[src/rtl/uart_ctrl.sv]
// uart_ctrl - bus-side controller for the UART core.
//
// Buffers CPU transmit and receive bytes in two circular FIFOs and runs the
// strobe/acknowledge handshake with the UART core, so the CPU never has to
// touch ss/busy/rec_valid/rr directly. The core's busy and rec_valid are
// generated on its own bit clock and are brought into sclk through 2-flop
// synchronisers before any use.
//
// Register map (addr): 0 TXDATA (W), 1 RXDATA (R, pops), 2 STATUS (R,
// clears the sticky error bits), 3 CTRL (R/W only with UART_CTRL_IRQ_EN).
// STATUS = {0, tx_active, tx_ovf, rx_ovr, rx_full, rx_empty, tx_empty, tx_full}
//
// Optional feature macro: UART_CTRL_IRQ_EN (CTRL register + level irq).
// Without it CTRL reads 0x00 and irq is tied low.
//
// Ports:
//   sclk, reset      system clock; asynchronous active-low reset
//   addr, wdata      register select and write data
//   we, re           single-cycle write / read strobes
//   rdata            registered read data, valid the cycle after re
//   irq              level interrupt
//   u_ss, u_data     send strobe and transmit byte to the core
//   u_busy           core transmit busy (asynchronous)
//   u_rec_data       core received byte
//   u_rec_valid      core receive valid (asynchronous)
//   u_rr             receive-acknowledge pulse to the core
module uart_ctrl #(
   parameter int FIFO_AW = 3
) (
   input  logic       sclk,
   input  logic       reset,
   input  logic [1:0] addr,
   input  logic [7:0] wdata,
   input  logic       we,
   input  logic       re,
   output logic [7:0] rdata,
   output logic       irq,
   output logic       u_ss,
   output logic [7:0] u_data,
   input  logic       u_busy,
   input  logic [7:0] u_rec_data,
   input  logic       u_rec_valid,
   output logic       u_rr
);

   localparam int DEPTH = 1 << FIFO_AW;
   localparam logic [FIFO_AW:0] FULL_CNT = (FIFO_AW+1)'(DEPTH);
   localparam logic [1:0] A_TX = 2'd0, A_RX = 2'd1, A_STATUS = 2'd2, A_CTRL = 2'd3;

   typedef enum logic [2:0] {
      TX_IDLE, TX_SETUP, TX_STROBE1, TX_STROBE2, TX_WAITB, TX_WAITD
   } tx_state_t;
   typedef enum logic [2:0] {
      RX_IDLE, RX_CAPTURE, RX_ACK1, RX_ACK2, RX_WAITL
   } rx_state_t;

   tx_state_t tx_state_reg, tx_state_next;
   rx_state_t rx_state_reg, rx_state_next;

   logic busy_meta_reg, sbusy_reg, valid_meta_reg, svalid_reg;

   logic [7:0]         tx_mem [DEPTH];
   logic [7:0]         rx_mem [DEPTH];
   logic [FIFO_AW-1:0] tx_wptr_reg, tx_rptr_reg, rx_wptr_reg, rx_rptr_reg;
   logic [FIFO_AW:0]   tx_cnt_reg, tx_cnt_next, rx_cnt_reg, rx_cnt_next;
   logic tx_full, tx_empty, rx_full, rx_empty, tx_active;
   logic tx_push, tx_pop, rx_push, rx_pop;
   logic wr_tx, rd_rx, rd_status;
   logic tx_ovf_reg, tx_ovf_next, rx_ovr_reg, rx_ovr_next;
   logic ss_next, rr_next;
   logic [7:0] status, ctrl_rd, rdata_next;

   assign tx_full   = (tx_cnt_reg == FULL_CNT);
   assign tx_empty  = (tx_cnt_reg == '0);
   assign rx_full   = (rx_cnt_reg == FULL_CNT);
   assign rx_empty  = (rx_cnt_reg == '0);
   assign tx_active = (tx_state_reg != TX_IDLE);

   assign wr_tx     = we && (addr == A_TX);
   assign rd_rx     = re && (addr == A_RX);
   assign rd_status = re && (addr == A_STATUS);

   // A push into a full FIFO is accepted only when a pop frees a slot in the
   // same cycle; a pop on an empty FIFO never happens.
   assign tx_push = wr_tx && (!tx_full || tx_pop);
   assign rx_pop  = rd_rx && !rx_empty;
   assign rx_push = (rx_state_reg == RX_CAPTURE) && (!rx_full || rx_pop);

   assign status = {1'b0, tx_active, tx_ovf_reg, rx_ovr_reg,
                    rx_full, rx_empty, tx_empty, tx_full};

   // TX handshake: load, one setup cycle, two strobe cycles, then follow busy.
   always_comb begin
      tx_state_next = tx_state_reg;
      tx_pop        = 1'b0;
      case (tx_state_reg)
         TX_IDLE:    if (!tx_empty) begin
                        tx_pop        = 1'b1;
                        tx_state_next = TX_SETUP;
                     end
         TX_SETUP:   tx_state_next = TX_STROBE1;
         TX_STROBE1: tx_state_next = TX_STROBE2;
         TX_STROBE2: tx_state_next = TX_WAITB;
         TX_WAITB:   if (sbusy_reg) tx_state_next = TX_WAITD;
         TX_WAITD:   if (!sbusy_reg) tx_state_next = TX_IDLE;
         default:    tx_state_next = TX_IDLE;
      endcase
      // Strobe is registered from the next state so it leaves a flop cleanly.
      ss_next = (tx_state_next == TX_STROBE1) || (tx_state_next == TX_STROBE2);
   end

   // RX handshake: capture, two acknowledge cycles, wait for valid to drop.
   always_comb begin
      rx_state_next = rx_state_reg;
      case (rx_state_reg)
         RX_IDLE:    if (svalid_reg) rx_state_next = RX_CAPTURE;
         RX_CAPTURE: rx_state_next = RX_ACK1;
         RX_ACK1:    rx_state_next = RX_ACK2;
         RX_ACK2:    rx_state_next = RX_WAITL;
         RX_WAITL:   if (!svalid_reg) rx_state_next = RX_IDLE;
         default:    rx_state_next = RX_IDLE;
      endcase
      rr_next = (rx_state_next == RX_ACK1) || (rx_state_next == RX_ACK2);
   end

   always_comb begin
      tx_cnt_next = tx_cnt_reg;
      if (tx_push && !tx_pop) tx_cnt_next = tx_cnt_reg + (FIFO_AW+1)'(1);
      else if (!tx_push && tx_pop) tx_cnt_next = tx_cnt_reg - (FIFO_AW+1)'(1);
      rx_cnt_next = rx_cnt_reg;
      if (rx_push && !rx_pop) rx_cnt_next = rx_cnt_reg + (FIFO_AW+1)'(1);
      else if (!rx_push && rx_pop) rx_cnt_next = rx_cnt_reg - (FIFO_AW+1)'(1);
      // A set event in the same cycle as a STATUS read wins over the clear.
      tx_ovf_next = (wr_tx && tx_full && !tx_pop) ? 1'b1 :
                    (rd_status ? 1'b0 : tx_ovf_reg);
      rx_ovr_next = ((rx_state_reg == RX_CAPTURE) && rx_full && !rx_pop) ? 1'b1 :
                    (rd_status ? 1'b0 : rx_ovr_reg);
      case (addr)
         A_RX:     rdata_next = rx_empty ? 8'h00 : rx_mem[rx_rptr_reg];
         A_STATUS: rdata_next = status;
         A_CTRL:   rdata_next = ctrl_rd;
         default:  rdata_next = 8'h00;
      endcase
   end

   always_ff @(posedge sclk or negedge reset) begin
      if (!reset) begin
         tx_state_reg <= TX_IDLE;
         rx_state_reg <= RX_IDLE;
         u_ss         <= 1'b0;
         u_rr         <= 1'b0;
      end else begin
         tx_state_reg <= tx_state_next;
         rx_state_reg <= rx_state_next;
         u_ss         <= ss_next;
         u_rr         <= rr_next;
      end
   end

   always_ff @(posedge sclk or negedge reset) begin
      if (!reset) begin
         busy_meta_reg  <= 1'b0;
         sbusy_reg      <= 1'b0;
         valid_meta_reg <= 1'b0;
         svalid_reg     <= 1'b0;
         tx_wptr_reg    <= '0;
         tx_rptr_reg    <= '0;
         rx_wptr_reg    <= '0;
         rx_rptr_reg    <= '0;
         tx_cnt_reg     <= '0;
         rx_cnt_reg     <= '0;
         tx_ovf_reg     <= 1'b0;
         rx_ovr_reg     <= 1'b0;
         u_data         <= 8'h00;
         rdata          <= 8'h00;
      end else begin
         busy_meta_reg  <= u_busy;
         sbusy_reg      <= busy_meta_reg;
         valid_meta_reg <= u_rec_valid;
         svalid_reg     <= valid_meta_reg;
         if (tx_push) tx_wptr_reg <= tx_wptr_reg + FIFO_AW'(1);
         if (tx_pop)  tx_rptr_reg <= tx_rptr_reg + FIFO_AW'(1);
         if (rx_push) rx_wptr_reg <= rx_wptr_reg + FIFO_AW'(1);
         if (rx_pop)  rx_rptr_reg <= rx_rptr_reg + FIFO_AW'(1);
         tx_cnt_reg     <= tx_cnt_next;
         rx_cnt_reg     <= rx_cnt_next;
         tx_ovf_reg     <= tx_ovf_next;
         rx_ovr_reg     <= rx_ovr_next;
         if (tx_pop) u_data <= tx_mem[tx_rptr_reg];
         if (re)     rdata  <= rdata_next;
      end
   end

   // FIFO storage carries no reset so it maps onto plain RAM.
   always_ff @(posedge sclk) begin
      if (tx_push) tx_mem[tx_wptr_reg] <= wdata;
      if (rx_push) rx_mem[rx_wptr_reg] <= u_rec_data;
   end

`ifdef UART_CTRL_IRQ_EN
   logic [2:0] ctrl_reg;
   logic       irq_reg, irq_next;

   assign ctrl_rd  = {5'b0, ctrl_reg};
   assign irq_next = (ctrl_reg[0] & !rx_empty) |
                     (ctrl_reg[1] & tx_empty & !tx_active) |
                     (ctrl_reg[2] & (rx_ovr_reg | tx_ovf_reg));
   assign irq      = irq_reg;

   always_ff @(posedge sclk or negedge reset) begin
      if (!reset) begin
         ctrl_reg <= 3'b000;
         irq_reg  <= 1'b0;
      end else begin
         if (we && (addr == A_CTRL)) ctrl_reg <= wdata[2:0];
         irq_reg <= irq_next;
      end
   end
`else
   assign ctrl_rd = 8'h00;
   assign irq     = 1'b0;
`endif

endmodule

[config.mk]
export PLATFORM = asap7
export DESIGN_NAME = uart_ctrl
export DESIGN_NICKNAME = d
export VERILOG_FILES = /design/src/rtl/uart_ctrl.sv
export SDC_FILE = /design/constraint.sdc
export NUM_CORES = 1
export LEC_CHECK = 0
export BUFFER_PORTS_ARGS = -buffer_cell BUFx2_ASAP7_75t_R
export CORE_UTILIZATION = 53
export CORNER = BC
export CTS_CLUSTER_SIZE = 30
export DETAILED_ROUTE_END_ITERATION = 8
export GPL_TIMING_DRIVEN = 1
export HOLD_SLACK_MARGIN = 3.0
export PLACE_DENSITY = 0.78
export SYNTH_ARGS = -nofsm -noshare
export SYNTH_HDL_FRONTEND = slang
export SYNTH_SLANG_ARGS = --single-unit
[constraint.sdc]
# times in ps, capacitances in fF
create_clock -name sclk -period 560 [get_ports sclk]
set_input_delay 56 -clock sclk [delete_from_list [all_inputs] [get_ports sclk]]
set_output_delay 56 -clock sclk [all_outputs]
set_load 2 [all_outputs]
==> results by group, run 1 <==
Status
  • Outcome: finished clean

Floorplan
  • Starting density of the core: 0.543
  • Die area: 294 sq um
  • Chip width: roughly 17 microns
  • Core Region: 224 sq um
  • I/O pins: 43
  • Row cnt: 55
  • Die height: 17.1 microns

Worst setup path
  • Worst endpoint required time: 618 ps
  • Delay of the slowest cell on the worst path: 94 ps
  • Worst-path cell chain: BUFx3 -> INVx1 -> OA211x2 -> OR4x1 -> AO21x1
  • CP Capture Type: register
  • Crit path DAT: 349 ps
  • CP startpoint kind: register
  • CP max-delay cell: INVx1
  • WS Path Type: register to register
  • Largest fanout on the critical path: 38

Synth
  • Top-area cell type share of the netlist area: 0.307
  • Netlist cell types: 44
  • Ys async rst share: 0.273
  • Register area share after synthesis: 0.457
  • Ys Warns: 1
  • Mapped Cells: 887
  • Top cells by area, synth: DFFHQNx1 31%, DFFASRHQNx1 15%, NAND2x1 10%
  • Dominant synthesized flop cell: DFFHQNx1
  • Cell Area, Synth: 122 sq um
  • Seq cells post-synth: 176
  • Syn Area/Cell: 0.137 sq um
  • Yosys top cell by area: DFFHQNx1

Timing
  • Fmax achieved: 3.44 GHz
  • Period Utilization, post-route: 0.519
  • Tmin final: between 200 and 300 ps
  • Max-slew headroom: 0.425
  • Final hold vios: 0
  • Worst Skew: around 5.5 ps
  • RSZ-0062 raised after global routing: false
  • Worst hold slack: 11.0 ps
  • Final Setup Violations: 0
  • Slew Viols, Final: 0
  • Setup TNS Final: 0 ps
  • Worst-margin pin slew: approximately 180 ps

Drt
  • Top Metal Used: M5
  • Post-route DRC: 0
  • M4 WL: 194 microns
  • WL/cell: 2.01 microns
  • Wire length on M3: 1.06 mm
  • Drt first pass iters: 4
  • DRT Wirelength: 2.15 mm
  • Total number of vias: ~7.8k
  • WL M2: 859 microns
  • Drt via density: approximately 7.3
  • Initial DRC count: 141
  • Post-route antenna net violation count: 0

CTS
  • Clock sinks: about 180
  • Setup Buffers After CTS: 0
  • Longest Clk Path Bufs: 2
  • TritonCTS clock tree: built
  • CTS Root Cell: BUFx4
  • Worst-skew pair later-pin latency: between 60 and 70 ps
  • Clock transition at the registers of the reported paths: 19 ps
  • TritonCTS Buffers: 17
  • H-tree level count: 4

Final layout
  • Fin util: 0.594
  • Area delta synth->final: 9.32%
  • Most frequent cells in the layout: 140 x NAND2x1, 128 x DFFHQNx1, 95 x OA21x2
  • Post-route insts no fill: 1,070
  • Layout cell share with drive strength beyond 1: 0.313
  • NumNets Final: 973
  • ANT cells: 0
  • Top flop regs: rx_mem x64, tx_mem x64
  • Fillers: about 1.1k
  • Most common cell after layout, fill and taps aside: NAND2x1

Global route
  • Largest net degree at the start of global routing: a little under 50
  • Total gr overflow: 0
  • Number of global-route vias before repair: 7,020
  • GRT Overall Usage: 0.0900
  • First-pass GRT wire length: about 3.5 mm

Pwr
  • P_int: 1700 uW
  • Combinational power share: 0.418
  • PD cells: about 20,000 mW/mm^2
  • Peak supply drop: approximately 6 mV
  • Sw Share: 0.348
  • Leakage: 0.0739 uW
  • Sequential Power Share: 0.415
  • Clock network fraction of total power: 0.167
  • Sw Pwr: ~900 uW

Placement
  • DP HPWL: ~1.4 mm
  • Port Buf Inserts: 41
  • Placed Cells incl. Taps: slightly above 1k
  • Placer congestion estimate: 0.573

Run
  • Max Cap Violations: 0

Hold path
  • Worst hold path type: input pin to register
-- cell usage after synthesis, types with 10 or more instances --
cell type,n
XNOR2x2,10
AO21x1,64
OA211x2,47
DFFHQNx1,128
AND3x1,11
NOR2x1,47
BUFx3,16
OR3x1,26
OR4x1,10
INVx1,94
AND2x2,39
DFFASRHQNx1,48
OA21x2,95
BUFx2,30
NAND2x1,140
-- cell type report --
| class | instances | area, sq um | share of cell area |
|---|---|---|---|
| multi-input combinational | 561 | 57.2 | 0.430 |
| sequential | 176 | 55.5 | 0.418 |
| inverter | 95 | 4.17 | 0.0314 |
| clock buffer | 18 | 3.60 | 0.0271 |
| clock inverter | 14 | 3.59 | 0.0270 |
| timing repair buffer | 47 | 3.46 | 0.0260 |
| tap | 110 | 3.21 | 0.0241 |
| tie | 49 | 2.14 | 0.0161 |
-- worst paths after layout --
kind | cells after the start | from | slack (ps) | end
worst max register to register | 5 | tx_rptr_reg[0] | 269 | u_data[5]
max in group asynchronous | 1 | reset | 495 | u_data[0]
worst max-delay path | 5 | tx_rptr_reg[0] | 269 | u_data[5]
worst min-delay path | 3 | u_rec_valid | 11 | valid_meta_reg
worst min register to register | 1 | busy_meta_reg | 31 | sbusy_reg
min in group asynchronous | 1 | reset | 16 | valid_meta_reg
-- power by group through the flow --
| stage | Clock, uW | Sequential [uW] | Combinational, uW |
|---|---|---|---|
| floorplan | 0 | 1060 | 1030 |
| global placement | 0 | 1100 | 1070 |
| detailed placement | 0 | 1100 | 1080 |
| CTS | 437 | 1080 | 1090 |
| global route | 452 | 1100 | 1140 |
| finish | 435 | 1080 | 1090 |
-- logic make-up (layout without fill, tap and decap cells) --
kind of cell / count (synthesis) / in the layout / synth area share
AO/OA/AOI/OAI: 251 / 251 / 0.226
XOR/XNOR: 13 / 13 / 0.0172
adder cells (fa/ha/maj): 2 / 2 / 0.00336
buffers and inverters: 148 / 174 / 0.0720
flip-flops: 176 / 176 / 0.457
other: 2 / 49 / 0.000720
AND/OR/NAND/NOR: 295 / 295 / 0.224
-- layer usage --
| layer | global-route usage | vias to the layer above |
|---|---|---|
| M7 | 0 | - |
| M6 | 0 | 0 |
| M5 | 0.0213 | 0 |
| M4 | 0.0261 | 41 |
| M3 | 0.178 | 388 |
| M2 | 0.215 | 4339 |
| M1 | - | 3034 |
-- critical path, delay by kind of cell, from the launching register on --
family / cells / cell delay [ps]
buf+inv: 2 / 136
compound gates: 2 / 67
flops: 1 / 39
simple gates: 1 / 30
-- through the flow --
stage               setup slack, ps  power [uW]  instance area [sq um]
global placement                282        2170                    125
floorplan                       322        2080                    124
CTS                             276        2610                    133
global route                    264        2690                    133
finish                          269        2610                    133
detailed placement              278        2180                    125
-- what timing repair did --
action	4_1_cts	5_1_grt
resized for setup	0	0
hold endpoints to repair	2	0
hold buffers	4	0
(Power assumes the default switching activity.)
==> run 2: changes to the inputs <==
- ABC_AREA: not set -> 1
- PLACE_DENSITY: 0.78 -> 0.81
- clock period: 560 -> 265 ps (I/O delays scaled with it)
==> run 2 against run 1 <==
- the flow now finishes with violations (hold timing)
- sequential power increased by 100%
- synthesized area grew 16%
- worst setup slack got worse by 250 ps
- clock skew is 0.29 ps lower
- global-route usage up 0.68 points
- die area up 14%
- final cell count is 31% higher
- synthesized cell count increased by 29%
- combinational power rose to 2.8 times the previous value
- via count up 20%
- routed wire length rose by 21%
- sequential share of layout area fell by 6.7 points
- critical endpoint is now tx_cnt_reg[2]
- largest cell class unchanged
- highest routed layer unchanged
==> results by group, run 2 <==
Worst setup path
  • CP Capture Type: register
  • Largest fanout on the critical path: 5
  • Crit path DAT: 299 ps
  • FF-to-FF setup slack: 14 ps
  • FF-to-FF path depth: 10
  • CP startpoint kind: register
  • Launch point of the worst reg-to-reg path: tx_state_reg[2]
  • FF-to-FF End: tx_cnt_reg[2]
  • WS Path Type: register to register
  • Worst endpoint required time: 313 ps

Timing
  • Period Utilization, post-route: 0.945
  • Final hold vios: 1
  • Tmin final: about 250 ps
  • Worst-margin pin slew: 172 ps
  • Final Setup Violations: 0
  • Max-slew headroom: 0.464
  • Fmax achieved: 3.99 GHz
  • Worst Skew: 5.25 ps
  • Slew Viols, Final: 0
  • Worst hold slack: -0.874 ps
  • Setup TNS Final: 0 ps
  • RSZ-0062 raised after global routing: false

Global route
  • Largest net degree at the start of global routing: 49
  • Total gr overflow: 0
  • First-pass GRT wire length: between 4 and 5 mm
  • Number of global-route vias before repair: 8,584
  • GRT Overall Usage: 0.0968

Final layout
  • Top flop regs: rx_mem x64, tx_mem x64
  • Fillers: about 1.3k
  • Sequential Area: 55.5 sq um
  • ANT cells: 0
  • Most common cell after layout, fill and taps aside: NOR2x1
  • Most frequent cells in the layout: 282 x NOR2x1, 188 x INVx1, 136 x AOI21x1
  • Combined area of the multi-input logic cells: 72.0 sq um
  • Fin util: 0.599
  • Layout cell share with drive strength beyond 1: 0.205
  • Area delta synth->final: 11.9%
  • NumNets Final: 1,297

CTS
  • Worst-skew pair later-pin latency: 65 ps
  • H-tree level count: 4
  • CTS Root Cell: BUFx4
  • TritonCTS Buffers: 17
  • Clock sinks: 176
  • Setup Buffers After CTS: 0
  • TritonCTS clock tree: built
  • Longest Clk Path Bufs: 2
  • Clock transition at the registers of the reported paths: 16 ps
  • # resized after CTS: 0

Synth
  • Ys async rst share: 0.273
  • Netlist cell types: 30
  • Cell Area, Synth: 141 sq um
  • Top-area cell type share of the netlist area: 0.264
  • Yosys top cell by area: DFFHQNx1
  • Top-count cell post-synth: NOR2x1
  • Mapped Cells: about 1.1k
  • Register area share after synthesis: 0.393
  • Ys Warns: 1
  • Top cells by area, synth: DFFHQNx1 26%, NOR2x1 17%, DFFASRHQNx1 13%
  • Seq cells post-synth: roughly 180
  • Most instantiated cells after synthesis: 282 x NOR2x1, 188 x INVx1, 136 x AOI21x1, 128 x DFFHQNx1, 58 x OA21x2
  • Syn Area/Cell: 0.124 sq um
  • Dominant synthesized flop cell: DFFHQNx1

Drt
  • Drt via density: 6.66
  • Initial DRC count: between 150 and 200
  • Drt first pass iters: 4
  • Wire length on M3: around 1.2 mm
  • WL/cell: 1.85 microns
  • WL M2: between 1 and 1.5 mm
  • M4 WL: 263 microns
  • Post-route antenna net violation count: 0
  • DRT Wirelength: approximately 2.6 mm
  • Total number of vias: 9,346
  • Post-route DRC: 0

Floorplan
  • Die height: 18.3 microns
  • Row cnt: 60
  • I/O pins: 43
  • Chip width: ~18 microns
  • Die area: 336 sq um
  • Starting density of the core: 0.535
  • Core Region: 264 sq um

Pwr
  • Leakage: 0.0820 uW
  • Final Power: 6100 uW
  • PD cells: 38,600 mW/mm^2
  • Peak supply drop: approximately 14 mV

Status
  • Outcome: finished, violations left
  • Failing checks: hold timing

Placement
  • Placer congestion estimate: 0.590
  • Port Buf Inserts: 41
  • DP HPWL: 1.84 mm

Run
  • Max Cap Violations: 0

Hold path
  • Worst hold path type: input pin to async pin
==> run 2: what timing repair did <==
item	4_1_cts	5_1_grt
hold endpoints to repair	173	0
hold buffers	52	0
setup endpoints to repair	0	0
==> run 2: stage by stage <==
stage / instance area, sq um / setup slack [ps] / hold slack [ps] / instances
4_1_cts: 158 / 15.9 / 3.26 / 1404
3_3_place_gp: 147 / 20.8 / 27.7 / 1320
5_1_grt: 158 / 5.51 / 3.18 / 1404
3_5_place_dp: 147 / 16.6 / 27.9 / 1320
2_1_floorplan: 143 / 22.7 / 9.60 / 1192
6_report: 158 / 14.4 / -0.874 / 1404
==> run 2: worst max path at each step <==
stage,startpoint,end,slack (ps)
2_1_floorplan,tx_cnt_reg[0],tx_cnt_reg[2],23
6_report,tx_state_reg[2],tx_cnt_reg[2],14
3_5_place_dp,tx_state_reg[2],tx_mem[7][3],17
4_1_cts,tx_state_reg[2],tx_cnt_reg[2],16
3_3_place_gp,tx_state_reg[2],tx_mem[7][6],21
5_1_grt,tx_state_reg[0],tx_cnt_reg[2],6
==> run 2: routing by layer <==
layer	GRT usage	part of all wire	vias up
M7	0	0	-
M6	0	0	0
M5	0.0177	0.016	0
M4	0.0211	0.10	38
M3	0.188	0.48	463
M2	0.247	0.40	5118
M1	-	-	3727
==> run 2: critical path: stages, from the launching register on <==
cell	delay, ps
DFFASRHQNx1	57
NAND3x2	27
BUFx3	21
AOI21x1	16
NAND2x1	19
FAx1	22
INVx1	13
NOR3x1	14
NAND2x1	12
NAND2x1	8
XOR2x2	24
==> run 2: where the power goes <==
part	total [uW]	leakage, uW	internal, uW	switching, uW
sequential	2160	0.0250	1870	292
clock	927	0.00513	465	461
combinational	3010	0.0518	1210	1800
total	6100	0.0820	3540	2560
==> run 2: cell families (layout without fill, tap and decap cells) <==
kind of cell	count (synthesis)	in the layout	synth area share
and+or+nand+nor	396	396	0.259
DFF	176	176	0.393
AOI/OAI and AO/OA	299	299	0.231
other	2	49	0.000619
adders and majority gates	2	2	0.00289
xor gates and xnor gates	14	14	0.0159
buffers and inverters	256	348	0.0973
==> run 2: area by class of cell <==
| class | instances | area share |
|---|---|---|
| tie cells | 49 | 0.0135 |
| inverters | 194 | 0.0542 |
| repair buffers | 122 | 0.0600 |
| clock buffers | 19 | 0.0248 |
| well taps | 120 | 0.0221 |
| clock inverters | 13 | 0.0192 |
| flip-flops and latches | 176 | 0.351 |
| multi-input cells | 711 | 0.455 |
==> run 3: changes to the inputs <==
- PLACE_DENSITY: 0.81 -> 0.78
- clock period: 265 -> 260 ps (I/O delays scaled with it)
==> run 3 against run 2 <==
- the flow now finishes without violations
- non-clock buffer count is 7 higher
- first-iteration DRC count is 22% lower
- clock skew is 1.4 ps higher
- combinational power up 3%
- utilization up 0.41 points
- count of clock-buffer cells in the layout is 4 higher
- cell area increased by 0.68%
==> results by group, run 3 (synthesis gave the netlist of run 2 again) <==
Status
  • Outcome: finished clean

Worst setup path
  • Crit path DAT: 297 ps
  • Largest fanout on the critical path: 4
  • CP startpoint kind: register
  • Launch point of the worst reg-to-reg path: tx_cnt_reg[0]
  • FF-to-FF setup slack: between 10 and 15 ps
  • FF-to-FF path depth: 11
  • CP Capture Type: register
  • WS Path Type: register to register
  • Worst endpoint required time: 309 ps
  • FF-to-FF End: tx_cnt_reg[2]

Floorplan
  • I/O pins: between 40 and 50
  • Chip width: 18.3 microns
  • Row cnt: 60
  • Starting density of the core: 0.535
  • Die height: around 18 microns
  • Die area: 336 sq um
  • Core Region: 264 sq um

Timing
  • Slew Viols, Final: 0
  • RSZ-0062 raised after global routing: false
  • Tmin final: 248 ps
  • Setup TNS Final: 0 ps
  • Worst Skew: about 6.6 ps
  • Final Setup Violations: 0
  • Max-slew headroom: 0.488
  • Period Utilization, post-route: 0.955
  • Worst-margin pin slew: 164 ps
  • Final hold vios: 0
  • Fmax achieved: 4.03 GHz

CTS
  • CTS Root Cell: BUFx4
  • Worst-skew pair later-pin latency: 66 ps
  • H-tree level count: 4
  • # resized after CTS: 0
  • Longest Clk Path Bufs: 2
  • Clock sinks: 176
  • Clock transition at the registers of the reported paths: 17 ps
  • TritonCTS clock tree: built
  • TritonCTS Buffers: 17

Global route
  • GRT Overall Usage: 0.0988
  • Number of global-route vias before repair: 8,577
  • First-pass GRT wire length: 4.34 mm
  • Total gr overflow: 0
  • Largest net degree at the start of global routing: 49

Pwr
  • PD cells: 39,900 mW/mm^2
  • Peak supply drop: 14.4 mV
  • Leakage: 0.0833 uW

Placement
  • Port Buf Inserts: a little over 40
  • Placed Area: 148 sq um
  • DP HPWL: roughly 1.9 mm
  • Placer congestion estimate: 0.574

Final layout
  • NumNets Final: about 1.3k
  • Most common cell after layout, fill and taps aside: NOR2x1
  • Most frequent cells in the layout: 282 x NOR2x1, 188 x INVx1, 136 x AOI21x1
  • Layout cell share with drive strength beyond 1: 0.209
  • Top flop regs: rx_mem x64, tx_mem x64
  • Area delta synth->final: 12.7%
  • Final instance area: between 150 and 200 sq um
  • ANT cells: 0

Drt
  • DRT Wirelength: 2.66 mm
  • WL/cell: 1.88 microns
  • Post-route DRC: 0
  • Drt via density: 6.71
  • Drt first pass iters: 3
  • Post-route antenna net violation count: 0
  • Total number of vias: 9,471
  • Initial DRC count: between 100 and 150

Run
  • Max Cap Violations: 0

Hold path
  • Worst hold path type: input pin to async pin
run 3: changes by cell type in the layout (fill, tap and decap cells not counted), moves of 2 or more:
cell    change
BUFx3       +2
INVx6       -2
BUFx12      +2
BUFx24      +2
BUFx2       +4
run 3: critical path: stages, from the launching register on:
cell	delay (ps)
DFFASRHQNx1	53
NAND2x1	25
NOR2x1	26
NOR2x2	13
INVx2	8
NAND2x1	15
FAx1	22
INVx1	13
NOR3x1	14
NAND2x1	13
NAND2x1	8
XOR2x2	24
run 3: cell type report:
cell class	count	area, sq um
Fill cell	1386	105
Inverter	194	8.57
Sequential cell	176	55.5
Tie cell	49	2.14
Multi-Input combinational cell	711	72.0
Tap cell	120	3.50
Timing Repair Buffer	129	10.1
Clock inverter	9	2.16
Clock buffer	23	5.26
run 3: repair_timing:
item	in CTS	in global routing
setup buffers	0	0
hold buffers	54	2
hold endpoints to repair	181	2
endpoints found under the setup margin	0	1
run 3: metrics by stage:
stage | utilization | setup slack [ps] | power (uW) | hold WS [ps] | instances
after floorplan | - | 17.7 | 4960 | 9.10 | 1192
after global placement | 0.559 | 18.6 | 5270 | 27.1 | 1323
after detailed placement | 0.559 | 12.6 | 5300 | 27.1 | 1323
after CTS | 0.602 | 10.1 | 6370 | 3.29 | 1409
after global routing | 0.603 | 1.37 | 6570 | 4.67 | 1411
final | 0.603 | 11.8 | 6360 | 0.475 | 1411
run 3: report_power, final:
part / switching, uW / internal (uW) / leakage [uW]
clock: 451 / 613 / 0.00608
sequential: 300 / 1900 / 0.0250
combinational: 1850 / 1240 / 0.0523
run 3: routing by layer:
metal / wire length [microns] / share of wire / GRT usage
M2: 1100 / 0.41 / 0.262
M3: 1230 / 0.46 / 0.187
M4: 293 / 0.11 / 0.0214
M5: 33 / 0.012 / 0.0146
M6: 0 / 0 / 0
M7: 0 / 0 / 0
run 3: worst max path at each step:
| stage | startpoint | slack (ps) | end | depth (start not counted) |
|---|---|---|---|---|
| 2_1_floorplan | tx_cnt_reg[0] | 18 | tx_cnt_reg[2] | 11 |
| 3_3_place_gp | tx_cnt_reg[0] | 19 | tx_cnt_reg[2] | 11 |
| 3_5_place_dp | tx_cnt_reg[0] | 13 | tx_cnt_reg[2] | 11 |
| 4_1_cts | tx_cnt_reg[0] | 10 | tx_cnt_reg[2] | 11 |
| 5_1_grt | tx_cnt_reg[0] | 1 | tx_cnt_reg[2] | 11 |
| 6_report | tx_cnt_reg[0] | 12 | tx_cnt_reg[2] | 11 |
